--- config.mk ---
export PLATFORM = ihp-sg13g2
export DESIGN_NAME = sensor_dht_responder
export DESIGN_NICKNAME = d
export VERILOG_FILES = /design/src/rtl/sensor_dht_responder.sv
export SDC_FILE = /design/constraint.sdc
export NUM_CORES = 1
export LEC_CHECK = 0
export ABC_AREA = 1
export ABC_CLOCK_PERIOD_IN_PS = 2100
export BUFFER_PORTS_ARGS = -buffer_cell sg13g2_buf_2
export CAP_MARGIN = 20
export CORE_ASPECT_RATIO = 0.9
export CORE_MARGIN = 24
export CORE_UTILIZATION = 40
export CTS_CLUSTER_DIAMETER = 120
export DETAILED_ROUTE_END_ITERATION = 6
export GPL_ROUTABILITY_DRIVEN = 1
export PLACE_DENSITY = 0.67
export SLEW_MARGIN = 5
export SYNTH_ARGS = -nofsm -noshare
export SYNTH_HDL_FRONTEND = slang
export SYNTH_SLANG_ARGS = --single-unit
--- constraint.sdc ---
create_clock -name clk -period 2.1 [get_ports clk]
set_clock_uncertainty 0.15 [all_clocks]
set_input_delay 0 -clock clk [delete_from_list [all_inputs] [get_ports clk]]
set_output_delay 0 -clock clk [all_outputs]
set_load 0.005 [all_outputs]
--- src/rtl/sensor_dht_responder.sv ---
// Init/read command responder driving a DHT11/DHT22-style single-wire sensor over open-drain DQ.
// Optional macro SENSOR_DHT_CHECKSUM_EN: reject frames whose checksum byte does not match.
module sensor_dht_responder #(
    parameter int CYC_PER_US    = 50,
    parameter int INIT_WAIT_US  = 1000000,
    parameter int START_LOW_US  = 18000,
    parameter int TIMEOUT_US    = 200,
    parameter int BIT_THRESH_US = 50
) (
    input  logic        clk,
    input  logic        rst_n,
    input  logic        start_init,
    input  logic        start_read,
    output logic        init_done,
    output logic        read_done,
    input  logic        dq_in,
    output logic        dq_oe,
    output logic [15:0] humidity,
    output logic [15:0] temperature,
    output logic        data_valid,
    output logic        read_err,
    output logic [3:0]  o_dbg_state
);
    localparam int PRE_W = (CYC_PER_US > 1) ? $clog2(CYC_PER_US) : 1;
    localparam logic [PRE_W-1:0] PRE_LAST   = PRE_W'(CYC_PER_US - 1);
    localparam logic [19:0]      INIT_CNT   = 20'(INIT_WAIT_US);
    localparam logic [19:0]      START_CNT  = 20'(START_LOW_US);
    localparam logic [19:0]      TO_CNT     = 20'(TIMEOUT_US);
    localparam logic [19:0]      THRESH_CNT = 20'(BIT_THRESH_US);

    typedef enum logic [3:0] {
        S_IDLE, S_INIT_WAIT, S_START_LOW, S_WAIT_ACK, S_ACK_LOW,
        S_ACK_HIGH, S_BIT_LOW, S_BIT_HIGH, S_CHECK
    } state_t;

    state_t           r_state;
    state_t           w_next;
    logic             r_dq_meta;
    logic             r_dq_sync;
    logic [PRE_W-1:0] r_pre;
    logic [19:0]      r_us;
    logic [5:0]       r_bit_idx;
    logic [39:0]      r_shift;
    logic             r_rel_seen;
    logic             r_init_armed;
    logic             r_read_armed;
    logic             r_init_done;
    logic             r_read_done;
    logic [15:0]      r_hum;
    logic [15:0]      r_tmp;
    logic             r_valid;
    logic             r_err;

    logic w_tick;
    logic w_dq;
    logic w_acc_init;
    logic w_acc_read;
    logic w_wait_state;
    logic w_timeout;
    logic w_init_fin;
    logic w_read_fin;
    logic w_bit_end;
    logic w_frame_ok;

    assign w_dq       = r_dq_sync;
    assign w_tick     = (r_pre == PRE_LAST);
    assign w_acc_init = (r_state == S_IDLE) && start_init && r_init_armed;
    assign w_acc_read = (r_state == S_IDLE) && start_read && r_read_armed && !w_acc_init;
    assign w_wait_state = (r_state == S_WAIT_ACK) || (r_state == S_ACK_LOW) ||
                          (r_state == S_ACK_HIGH) || (r_state == S_BIT_LOW) ||
                          (r_state == S_BIT_HIGH);

`ifdef SENSOR_DHT_CHECKSUM_EN
    logic [7:0] w_sum;
    assign w_sum      = r_shift[39:32] + r_shift[31:24] + r_shift[23:16] + r_shift[15:8];
    assign w_frame_ok = (w_sum == r_shift[7:0]);
`else
    assign w_frame_ok = 1'b1;
`endif

    always_comb begin
        w_next     = r_state;
        w_timeout  = 1'b0;
        w_init_fin = 1'b0;
        w_read_fin = 1'b0;
        w_bit_end  = 1'b0;
        if (w_wait_state && (r_us > TO_CNT)) begin
            w_next    = S_IDLE;
            w_timeout = 1'b1;
        end else begin
            case (r_state)
                S_IDLE: begin
                    if (w_acc_init)      w_next = S_INIT_WAIT;
                    else if (w_acc_read) w_next = S_START_LOW;
                end
                S_INIT_WAIT: begin
                    if (r_us >= INIT_CNT) begin
                        w_next     = S_IDLE;
                        w_init_fin = 1'b1;
                    end
                end
                S_START_LOW: if (r_us >= START_CNT) w_next = S_WAIT_ACK;
                // Our own low drive is still in the synchronizer at entry; wait to see the release first.
                S_WAIT_ACK: if (r_rel_seen && !w_dq) w_next = S_ACK_LOW;
                S_ACK_LOW:  if (w_dq)  w_next = S_ACK_HIGH;
                S_ACK_HIGH: if (!w_dq) w_next = S_BIT_LOW;
                S_BIT_LOW:  if (w_dq)  w_next = S_BIT_HIGH;
                S_BIT_HIGH: begin
                    if (!w_dq) begin
                        w_bit_end = 1'b1;
                        w_next    = (r_bit_idx == 6'd39) ? S_CHECK : S_BIT_LOW;
                    end
                end
                S_CHECK: begin
                    w_next     = S_IDLE;
                    w_read_fin = 1'b1;
                end
                default: w_next = S_IDLE;
            endcase
        end
    end

    always_ff @(posedge clk or negedge rst_n) begin
        if (!rst_n) begin
            r_state      <= S_IDLE;
            r_dq_meta    <= 1'b1;
            r_dq_sync    <= 1'b1;
            r_pre        <= '0;
            r_us         <= '0;
            r_bit_idx    <= '0;
            r_shift      <= '0;
            r_rel_seen   <= 1'b0;
            r_init_armed <= 1'b0;
            r_read_armed <= 1'b0;
            r_init_done  <= 1'b0;
            r_read_done  <= 1'b0;
            r_hum        <= '0;
            r_tmp        <= '0;
            r_valid      <= 1'b0;
            r_err        <= 1'b0;
        end else begin
            r_state   <= w_next;
            r_dq_meta <= dq_in;
            r_dq_sync <= r_dq_meta;
            r_pre     <= w_tick ? '0 : r_pre + 1'b1;

            if (w_next != r_state)            r_us <= '0;
            else if (w_tick && (r_us != '1))  r_us <= r_us + 1'b1;

            if (r_state != S_WAIT_ACK) r_rel_seen <= 1'b0;
            else if (w_dq)             r_rel_seen <= 1'b1;

            if ((r_state == S_ACK_HIGH) && (w_next == S_BIT_LOW)) r_bit_idx <= '0;
            else if (w_bit_end)                                   r_bit_idx <= r_bit_idx + 1'b1;
            if (w_bit_end) r_shift <= {r_shift[38:0], (r_us > THRESH_CNT)};

            // Arming is withdrawn at completion so a request still held afterwards is not re-served.
            if (w_init_fin)       r_init_armed <= 1'b0;
            else if (!start_init) r_init_armed <= 1'b1;
            if (w_read_fin || w_timeout) r_read_armed <= 1'b0;
            else if (!start_read)        r_read_armed <= 1'b1;

            r_init_done <= w_init_fin;
            r_read_done <= w_read_fin || w_timeout;

            if (w_acc_read)                                r_err <= 1'b0;
            else if (w_timeout)                            r_err <= 1'b1;
            else if ((r_state == S_CHECK) && !w_frame_ok)  r_err <= 1'b1;

            if ((r_state == S_CHECK) && w_frame_ok) begin
                r_hum   <= r_shift[39:24];
                r_tmp   <= r_shift[23:8];
                r_valid <= 1'b1;
            end
        end
    end

    assign dq_oe       = (r_state == S_START_LOW);
    assign init_done   = r_init_done;
    assign read_done   = r_read_done;
    assign humidity    = r_hum;
    assign temperature = r_tmp;
    assign data_valid  = r_valid;
    assign read_err    = r_err;
    assign o_dbg_state = r_state;

endmodule

Word level (Yosys, flattened, before mapping)

Index checks and enable logic that the tools add are counted.

Reductions and logical operators: 21
Eq/ne operators: 16
$add $sub $neg: 3
Mux-type cells: 34
Magnitude comparators: 4

Operators with widths:

| cell                                                           | number |
|---|---|
| two-way mux 4 bit                                              | 11 |
| two-way mux 20 bit                                             | 2 |
| case mux 4 bit (8 select lines)                                | 1 |
| adder 20 x 1 -> 20 bit, second input constant                  | 1 |
| == test 4 x 3 -> 1 bit, second input constant                  | 5 |
| >= comparator 20 x 15 -> 1 bit, second input constant          | 1 |
| >= comparator 20 bit, second input constant                    | 1 |
| greater-than comparator 20 x 6 -> 1 bit, second input constant | 1 |
| greater-than comparator 20 x 8 -> 1 bit, second input constant | 1 |
| inequality test 20 bit, second input constant                  | 1 |
| two-way mux 6 bit                                              | 3 |
| two-way mux 1 bit                                              | 17 |
| adder 6 x 1 -> 6 bit, second input constant                    | 2 |
| == test 6 bit, second input constant                           | 2 |
| logical AND 1 bit                                              | 9 |
| == test 4 x 2 -> 1 bit, second input constant                  | 2 |
| nonzero test 2 bit                                             | 4 |
| logical OR 1 bit                                               | 5 |
| == test 4 x 1 -> 1 bit, second input constant                  | 1 |
| == test 4 bit, second input constant                           | 1 |
| zero test 4 bit                                                | 1 |
| inequality test 2 x 1 -> 1 bit, second input constant          | 2 |
| inequality test 4 x 2 -> 1 bit, second input constant          | 1 |
| inequality test 4 bit                                          | 1 |
| zero test 1 bit                                                | 2 |

Register bits after elaboration: 117
Word-level logic and storage cells: 94

Longest topological paths before layout

Gate-level depths: netlist of the first run.

Word-level depth: 12
Depth in mapped cells: 16
Gate-level depth less buffers: 16

Worst setup path before layout of the first run

No wires, ideal clock.

Path type: register to register
Start point: reg r_state[0] (netlist: o_dbg_state[0])
End point: reg r_us[14]
Period minus slack after synthesis: 1.557 ns
Buffers on the path: 2
Path slack: 0.543 ns
Cell stages (with the launch flop): 15
Arrival time: 1.277 ns
Required time: 1.820 ns
Path through: dfrbpq_1 > buf_8 > nand2_1 > inv_1 > nand3_1 > nand2_1 > nand3_1 > nand2_1 > xnor2_1 > nand2_1 > nor2_2 > nor2b_2 > buf_8 > nand3_1 > o21ai_1

Longest elaborated chain between the ends: 11

Ends and longest elaborated chain:

| element                                                  | line       | RTL |
|---|---|---|
| from (decl)                                              | 36         | `state_t r_state;` |
| from (signal assigned)                                   | 142        | `r_state <= w_next;` |
| zero test 4 bit                                          | 67, 68, 91 |  |
| logical AND 1 bit (2 in series)                          | 67         | `assign w_acc_init = (r_state == S_IDLE) && start_init && r_init_armed;` |
| zero test 1 bit                                          | 68         | `assign w_acc_read = (r_state == S_IDLE) && start_read && r_read_armed && !w_acc_init;` |
| logical AND 1 bit                                        | 68         |  |
| two-way mux 4 bit                                        | 94         | `else if (w_acc_read) w_next = S_START_LOW;` |
| two-way mux 4 bit                                        | 93         | `if (w_acc_init) w_next = S_INIT_WAIT;` |
| case mux 4 bit (8 select lines)                          | 91         | `case (r_state)` |
| two-way mux 4 bit                                        | 87         | `if (w_wait_state && (r_us > TO_CNT)) begin` |
| inequality test 4 bit (*)                                | 147        | `if (w_next != r_state) r_us <= '0;` |
| two-way mux 20 bit or nonzero test 2 bit (tied branches) | --         |  |
| to (signal assigned)                                     | 148        | `else if (w_tick && (r_us != '1)) r_us <= r_us + 1'b1;` |
| to (decl)                                                | 41         | `logic [19:0] r_us;` |

Mark *: on every way between the ends. The rest lies on a longest branch, timed or not.
A chain may end at the register's enable or synchronous reset.

Final worst setup path of the first run

Start point: reg r_us[1]
End point: reg r_us[10]

Longest elaborated chain between the ends: 6

Ends and longest elaborated chain:

| element                                                                | line |
|---|---|
| >= comparator 20 x 15 -> 1 bit or >= comparator 20 bit (tied branches) | 102, 97 |
| two-way mux 4 bit, on equally long branches                            | 102, 97 |
| case mux 4 bit (8 select lines)                                        | 91 |
| two-way mux 4 bit                                                      | 87 |
| inequality test 4 bit                                                  | 147 |
| two-way mux 20 bit or nonzero test 2 bit (tied branches)               | -- |

Several ways; a longest one is shown, not always the timed one. The select of a mux whose other input is x is not followed.

==> results.md, run 1 <==
- Row cnt: 38
- Largest net degree at the start of global routing: 17
- First-pass GRT wire length: 26900 um
- Fin Hold WS: 0.0368 ns
- Critical Path Sink: r_us[10]
- DR WL/cell: 22.9 um
- Fin crit share: 0.908
- Root Buffer: buf_8
- Core region area: 23300 um2
- Failing checks: fanout limit
- Reg-to-reg slack, setup: 0.19 ns
- FF/Latch Area: 5730 um2
- Synth unique cells: 23
- Standby leakage power: 800 nW
- Critical path arrival: 2.00 ns
- Final setup viols: 0
- CTS tree: built
- # IOs: 46
- Die height: 194 um
- CP Depth: 12
- Num CTS Buffers: 49
- Wl on Metal2: 8690 um
- Max VDD drop: 11.3 mV
- R2R depth: 12
- Net Switching: 1.38 mW
- Post-Syn Area: 9500 um2
- Setup TNS: 0 ns
- CP startpoint: r_us[1]
- Pwr dens: 605 nW/um2
- Initial antenna violation count: 0
- Post-place setup slack: 0.144 ns
- Final net count: 724
- WL Metal4: 391 um
- Max frequency: 0.524 GHz
- Vias in the first global route: 4365
- FILL cells: 1307
- Startpoint types: flip-flop
- Iter 0 DRT Violations: 201
- Diodes inserted: 0
- Final HPWL DP: 11900 um
- DP Area: 10100 um2
- Max-cap violations: 0
- Syn nets: 590
- Initial core utilization: 0.408
- Clock-pin slew on the worst setup and hold paths: 0.02 ns
- Buf/Inv on CP: 2
- Relative slew slack: 0.882
- Final worst setup slack: 0.193 ns
- Detail Route Metal3 WL: 7560 um
- Syn Area/Cell: 16.2 um2
- DIE WIDTH: 210 um
- H-tree levels: 5
- Max-fanout violation count: 1
- Tmin final: 1.91 ns
- Die ar.: 40900 um2
- Peak per-stage delay on the critical path: 0.21 ns
- Commonest cells after routing, fill and taps aside: nand2_1, dfrbpq_1, inv_1
- DRT antenna net count: 0
- CP delay by family, top: simple AND/OR/NAND/NOR gates
- Drt total wl: 16600 um
- Worst r2r dst: r_us[10]
- CP max-delay cell: dfrbpq_1
- Share of post-route cells with drive strength above 1: 0.168
- GRT Util Overall: 0.0560
- Final hold violations: 0
- Critical path class: flip-flop to flip-flop
- Routability congestion estimate: 0.513
- Syn-to-layout area delta: 23.9%
- Register bit total from synthesis: 117
- Tap Count: 0
- Residual DRC: 0
- Seq pwr share: 0.460
- Clock latency on the worst-skew pair: 0.36 ns
- Capturing element type of the critical path: flip-flop
- Number of port buffers: 45
- Clock sinks: 117
- Multi-input logic area: 3090 um2
- Commonest non-fill, non-tap cell in the layout: nand2_1
- Hold WC Path Type: flip-flop to flip-flop
- Via/cell ratio: 5.72
- Cell breakdown of the critical path: nand2_2 -> nor3_2 -> nand3_1 -> nor2_2 -> nand4_1 -> nor3_2 -> nand3_1 -> nand2_2 -> buf_1 -> buf_1 -> o21ai_1 -> and2_1
- Worst EP required: 2.19 ns
- Fin cells: 728
- Internal Pwr Total: 5.74 mW
- Global route total overflow: 0
- Ys Warns: 1
- Worst Path Max Fanout: 6
- Setup Fix Bufs, Post-CTS: 0
- Clk pwr share: 0.443
- First-pass iteration count of the detailed router: 4
- Register area share after synthesis: 0.603
- Reg-to-reg startpoint: r_us[1]
- Status: complete, but fails checks
- Fin. max-slew vios: 0
- Logic pwr share: 0.097
- Clock buffer depth: 3
- Placed cells: 661
- RSZ-0062 raised after global routing: no
- Design Area, Final: 11800 um2
- Final Power: 7.12 mW
- Least-Margin Pin Slew: 0.296 ns
- Final Util: 0.505
- Synth Instances: 585
- Sw frac: 0.194
- Vias: 4165
## registers in the layout, summed over array words and instances (netlist names), 4 cells and up
signal and count:
o_dbg_state 4, r_pre 6, r_bit_idx 6, humidity 16, r_shift 40, r_us 20, temperature 16
## worst min path at each step
stage	startpoint	end	slack, ns	cells after the start
6_report	r_dq_meta	r_dq_sync	0.04	0
3_3_place_gp	dq_in	r_dq_meta	-0.04	2
3_5_place_dp	dq_in	r_dq_meta	-0.03	2
5_1_grt	r_dq_meta	r_dq_sync	0.03	0
2_1_floorplan	dq_in	r_dq_meta	-0.1	1
4_1_cts	r_dq_meta	r_dq_sync	0.04	0
## cell usage after synthesis
cell,n,area (um2)
nand2_1,125,907
dfrbpq_1,117,5730
o21ai_1,82,744
inv_1,81,441
nor2_1,50,363
a21oi_1,25,227
buf_1,17,123
nand3_1,17,154
nor3_1,17,154
nor2b_1,10,90.7
nand2_2,7,76.2
nor2_2,6,65.3
xnor2_1,6,87.1
nor3_2,5,81.6
and2_1,4,36.3
buf_8,4,94.3
inv_2,3,21.8
nand2b_1,2,18.1
nand4_1,2,21.8
nor2b_2,2,25.4
a22oi_1,1,10.8
and3_1,1,12.7
nand2b_2,1,14.5
## worst reg2reg max path: stages, from the launching register on
cell and delay, ns:
dfrbpq_1 0.21, nand2_2 0.09, nor3_2 0.15, nand3_1 0.17, nor2_2 0.12, nand4_1 0.14, nor3_2 0.10, nand3_1 0.13
nand2_2 0.09, buf_1 0.15, buf_1 0.14, o21ai_1 0.07, and2_1 0.08
## power by group through the flow
stage / logic, mW / clock network, mW / registers (mW)
after floorplan: 0.533 / 0 / 3.28
after global placement: 0.648 / 0 / 3.29
after detailed placement: 0.665 / 0 / 3.30
after CTS: 0.682 / 3.19 / 3.27
after global routing: 0.780 / 3.31 / 3.29
final: 0.692 / 3.15 / 3.28
## layout make-up
cell class	instances	area share
clock buffers	49	0.128
clock inverters	11	0.00509
inverters	84	0.0393
multi-input cells	363	0.263
flip-flops and latches	117	0.487
repair buffers	104	0.0781
## routing by layer
layer | GRT usage | vias to the layer above | share of wire
Metal1 | - | 2226 | -
Metal2 | 0.137 | 1856 | 0.52
Metal3 | 0.0927 | 83 | 0.45
Metal4 | 0 | 0 | 0.024
Metal5 | 0 | - | 0
## cells by family (layout without fill, tap and decap cells)
logic type	count (synthesis)	in the layout	synth area share
AOI/OAI and AO/OA	108	108	0.103
xor gates and xnor gates	6	6	0.00917
buffers and inverters	105	248	0.0716
DFF	117	117	0.603
and+or+nand+nor	249	249	0.213
## repair_timing
action	in CTS	in global routing
hold endpoints to repair	24	0
setup endpoints to repair	0	8
hold buffers	7	0
gates resized for setup	0	2
Note: power is estimated with default switching activity, not from simulation.
==> run 2, diff against run 1 <==
--- a/config.mk
+++ b/config.mk
@@ -15,6 +15,7 @@
 export CTS_CLUSTER_DIAMETER = 120
 export DETAILED_ROUTE_END_ITERATION = 6
 export GPL_ROUTABILITY_DRIVEN = 1
+export HOLD_SLACK_MARGIN = 0.08
 export PLACE_DENSITY = 0.67
 export SLEW_MARGIN = 5
 export SYNTH_ARGS = -nofsm -noshare
==> constraint.sdc (replaced) <==
create_clock -name clk -period 2.1 [get_ports clk]
set_clock_uncertainty 0.15 [all_clocks]
set_input_delay 0 -clock clk [delete_from_list [all_inputs] [get_ports clk]]
set_output_delay 0 -clock clk [all_outputs]
set_load 0.05 [all_outputs]
==> run 2 against run 1 <==
Compared with the run above:
- the run still ends with fanout limit unresolved
- non-clock buffer count up 1
- critical path depth rose by 1
- hold slack improved by 0.072 ns
- global-route usage unchanged
- utilization up 0.070 points
- sequential share of layout area fell by 0.068 points
- sequential power is essentially flat
- flip-flop and latch count is the same
- final cell count up 0.14%
- fmax up 0.44%
- die area unchanged
- wire length hardly changed
- largest cell class unchanged
==> results.md, run 2 (synthesized netlist as in run 1, its figures left out) <==
- Status: complete, but fails checks
- Failing checks: fanout limit
- Standby leakage power: 799 nW (about the same)
- Drt total wl: 16600 um (about the same)
- DP Area: 10100 um2 (unchanged)
- Wl on Metal2: 8690 um (about the same)
- Final Power: 7.18 mW (+0.88%)
- Syn-to-layout area delta: 24.1%
- Core region area: 23300 um2 (unchanged)
- Diodes inserted: 0 (unchanged)
- Largest net degree at the start of global routing: 17 (unchanged)
- Reg-to-reg slack, setup: 0.20 ns (about the same)
- Relative slew slack: 0.882 (about the same)
- Max frequency: 0.527 GHz (+0.44%)
- Max VDD drop: 12.0 mV (+6.5%)
- Root Buffer: buf_8
- Global route total overflow: 0 (unchanged)
- First-pass GRT wire length: 26900 um (unchanged)
- Initial core utilization: 0.408 (unchanged)
- Via/cell ratio: 5.71 (-0.11%)
- GRT Util Overall: 0.0560 (unchanged)
- H-tree levels: 5 (unchanged)
- Num CTS Buffers: 49 (unchanged)
- # IOs: 46 (unchanged)
- DRT antenna net count: 0 (unchanged)
- Commonest cells after routing, fill and taps aside: nand2_1, dfrbpq_1, inv_1
- Vias in the first global route: 4365 (unchanged)
- WL Metal4: 390 um (-0.26%)
- Worst Path Max Fanout: 8 (+2)
- Clock sinks: 117 (unchanged)
- Setup Fix Bufs, Post-CTS: 0 (unchanged)
- Max-cap violations: 0 (unchanged)
- Setup TNS: 0 ns (unchanged)
- Worst EP required: 2.18 ns (about the same)
- Clock-pin slew on the worst setup and hold paths: 0.02 ns (about the same)
- Multi-input logic area: 3090 um2 (unchanged)
- Die ar.: 40900 um2 (unchanged)
- Fin. max-slew vios: 0 (unchanged)
- Final HPWL DP: 11900 um (unchanged)
- Least-Margin Pin Slew: 0.296 ns (-0.00000596 ns)
- Row cnt: 38 (unchanged)
- Residual DRC: 0 (unchanged)
- RSZ-0062 raised after global routing: no
- Share of post-route cells with drive strength above 1: 0.167 (-0.000230)
- Die height: 194 um (unchanged)
- Number of port buffers: 45 (unchanged)
- Fin crit share: 0.904 (-0.00401)
- Largest register FFs: 40 (unchanged)
- Clock latency on the worst-skew pair: 0.36 ns (about the same)
- Max-fanout violation count: 1 (unchanged)
- FILL cells: 1307 (unchanged)
- Final net count: 725 (+0.14%)
- Pwr dens: 609 nW/um2 (+0.74%)
- Hold WC Path Type: input pin to async pin
- Top reg by flops: r_shift
- FF/Latch Area: 5730 um2 (unchanged)
- Vias: 4166 (+0.024%)
- CTS tree: built
- Capturing element type of the critical path: flip-flop
- Design Area, Final: 11800 um2 (+0.14%)
- Detail Route Metal3 WL: 7550 um (about the same)
- Final hold violations: 0 (unchanged)
- Clock buffer depth: 3 (unchanged)
- Routability congestion estimate: 0.513 (unchanged)
- Final setup viols: 0 (unchanged)
- Critical path arrival: 1.98 ns (-0.02 ns)
- DR WL/cell: 22.8 um (-0.13%)
- Startpoint types: flip-flop
- Iter 0 DRT Violations: 170 (-15%)
- Commonest non-fill, non-tap cell in the layout: nand2_1
- Tmin final: 1.90 ns (-0.00842 ns)
- Initial antenna violation count: 0 (unchanged)
- Biggest regs: r_shift (40), r_us (20)
- Critical path class: flip-flop to flip-flop
- Tap Count: 0 (unchanged)
- First-pass iteration count of the detailed router: 4 (unchanged)
- DIE WIDTH: 210 um (unchanged)
-- run 2: worst max-delay path, stage by stage (launching register included) --
cell and delay [ns]:
dfrbpq_1 0.21, nand2_2 0.09, nor3_2 0.15, nand3_1 0.16, nor2_2 0.11, nand4_1 0.14
nor3_2 0.10, nand3_1 0.13, nand2_2 0.09, inv_2 0.09, buf_1 0.14, nand2_1 0.07
nand2_1 0.06, nor2_1 0.06
-- run 2: final timing paths --
kind | endpoint | startpoint | depth (start not counted)
setup / recovery | r_us[12] | r_us[1] | 13
hold / removal | r_us[10] | rst_n | 2
setup reg to reg | r_us[12] | r_us[1] | 13
hold reg to reg | r_pre[0] | r_pre[0] | 1
max in group asynchronous | humidity[7] | rst_n | 5
min in group clk | r_pre[0] | r_pre[0] | 1
-- run 2: per-layer routing --
layer	global-route usage	vias to the layer above	share of wire
Metal5	0	-	0
Metal4	0	0	0.023
Metal3	0.0927	82	0.45
Metal2	0.137	1855	0.52
Metal1	-	2229	-
-- run 2: repair_timing --
action | CTS | global route
hold endpoints to repair | 35 | 0
resized for setup | 0 | 2
hold buffers | 8 | 0
setup endpoints to repair | 0 | 8
-- run 2: final cells by class --
type / count / area share
clock buffer: 49 / 0.128
clock inverter: 11 / 0.00508
inverter: 84 / 0.0392
multi-input combinational: 363 / 0.262
sequential: 117 / 0.486
timing repair buffer: 105 / 0.0794
-- run 2: power by group --
part / internal [mW] / switching, mW / total (mW)
Clock: 2.27 / 0.881 / 3.15
Sequential: 3.21 / 0.0651 / 3.27
Combinational: 0.261 / 0.495 / 0.757
Total: 5.74 / 1.44 / 7.18
-- run 2: stage by stage --
| stage | worst slack [ns] | util | std cells | hold slack (ns) |
|---|---|---|---|---|
| finish | 0.201 | 0.506 | 729 | 0.109 |
| global route | 0.0131 | 0.506 | 729 | 0.115 |
| CTS | 0.126 | 0.506 | 729 | 0.116 |
| detailed placement | 0.144 | 0.433 | 661 | -0.0322 |
| global placement | 0.230 | 0.433 | 661 | -0.0389 |
| floorplan | 0.357 | - | 585 | -0.0992 |
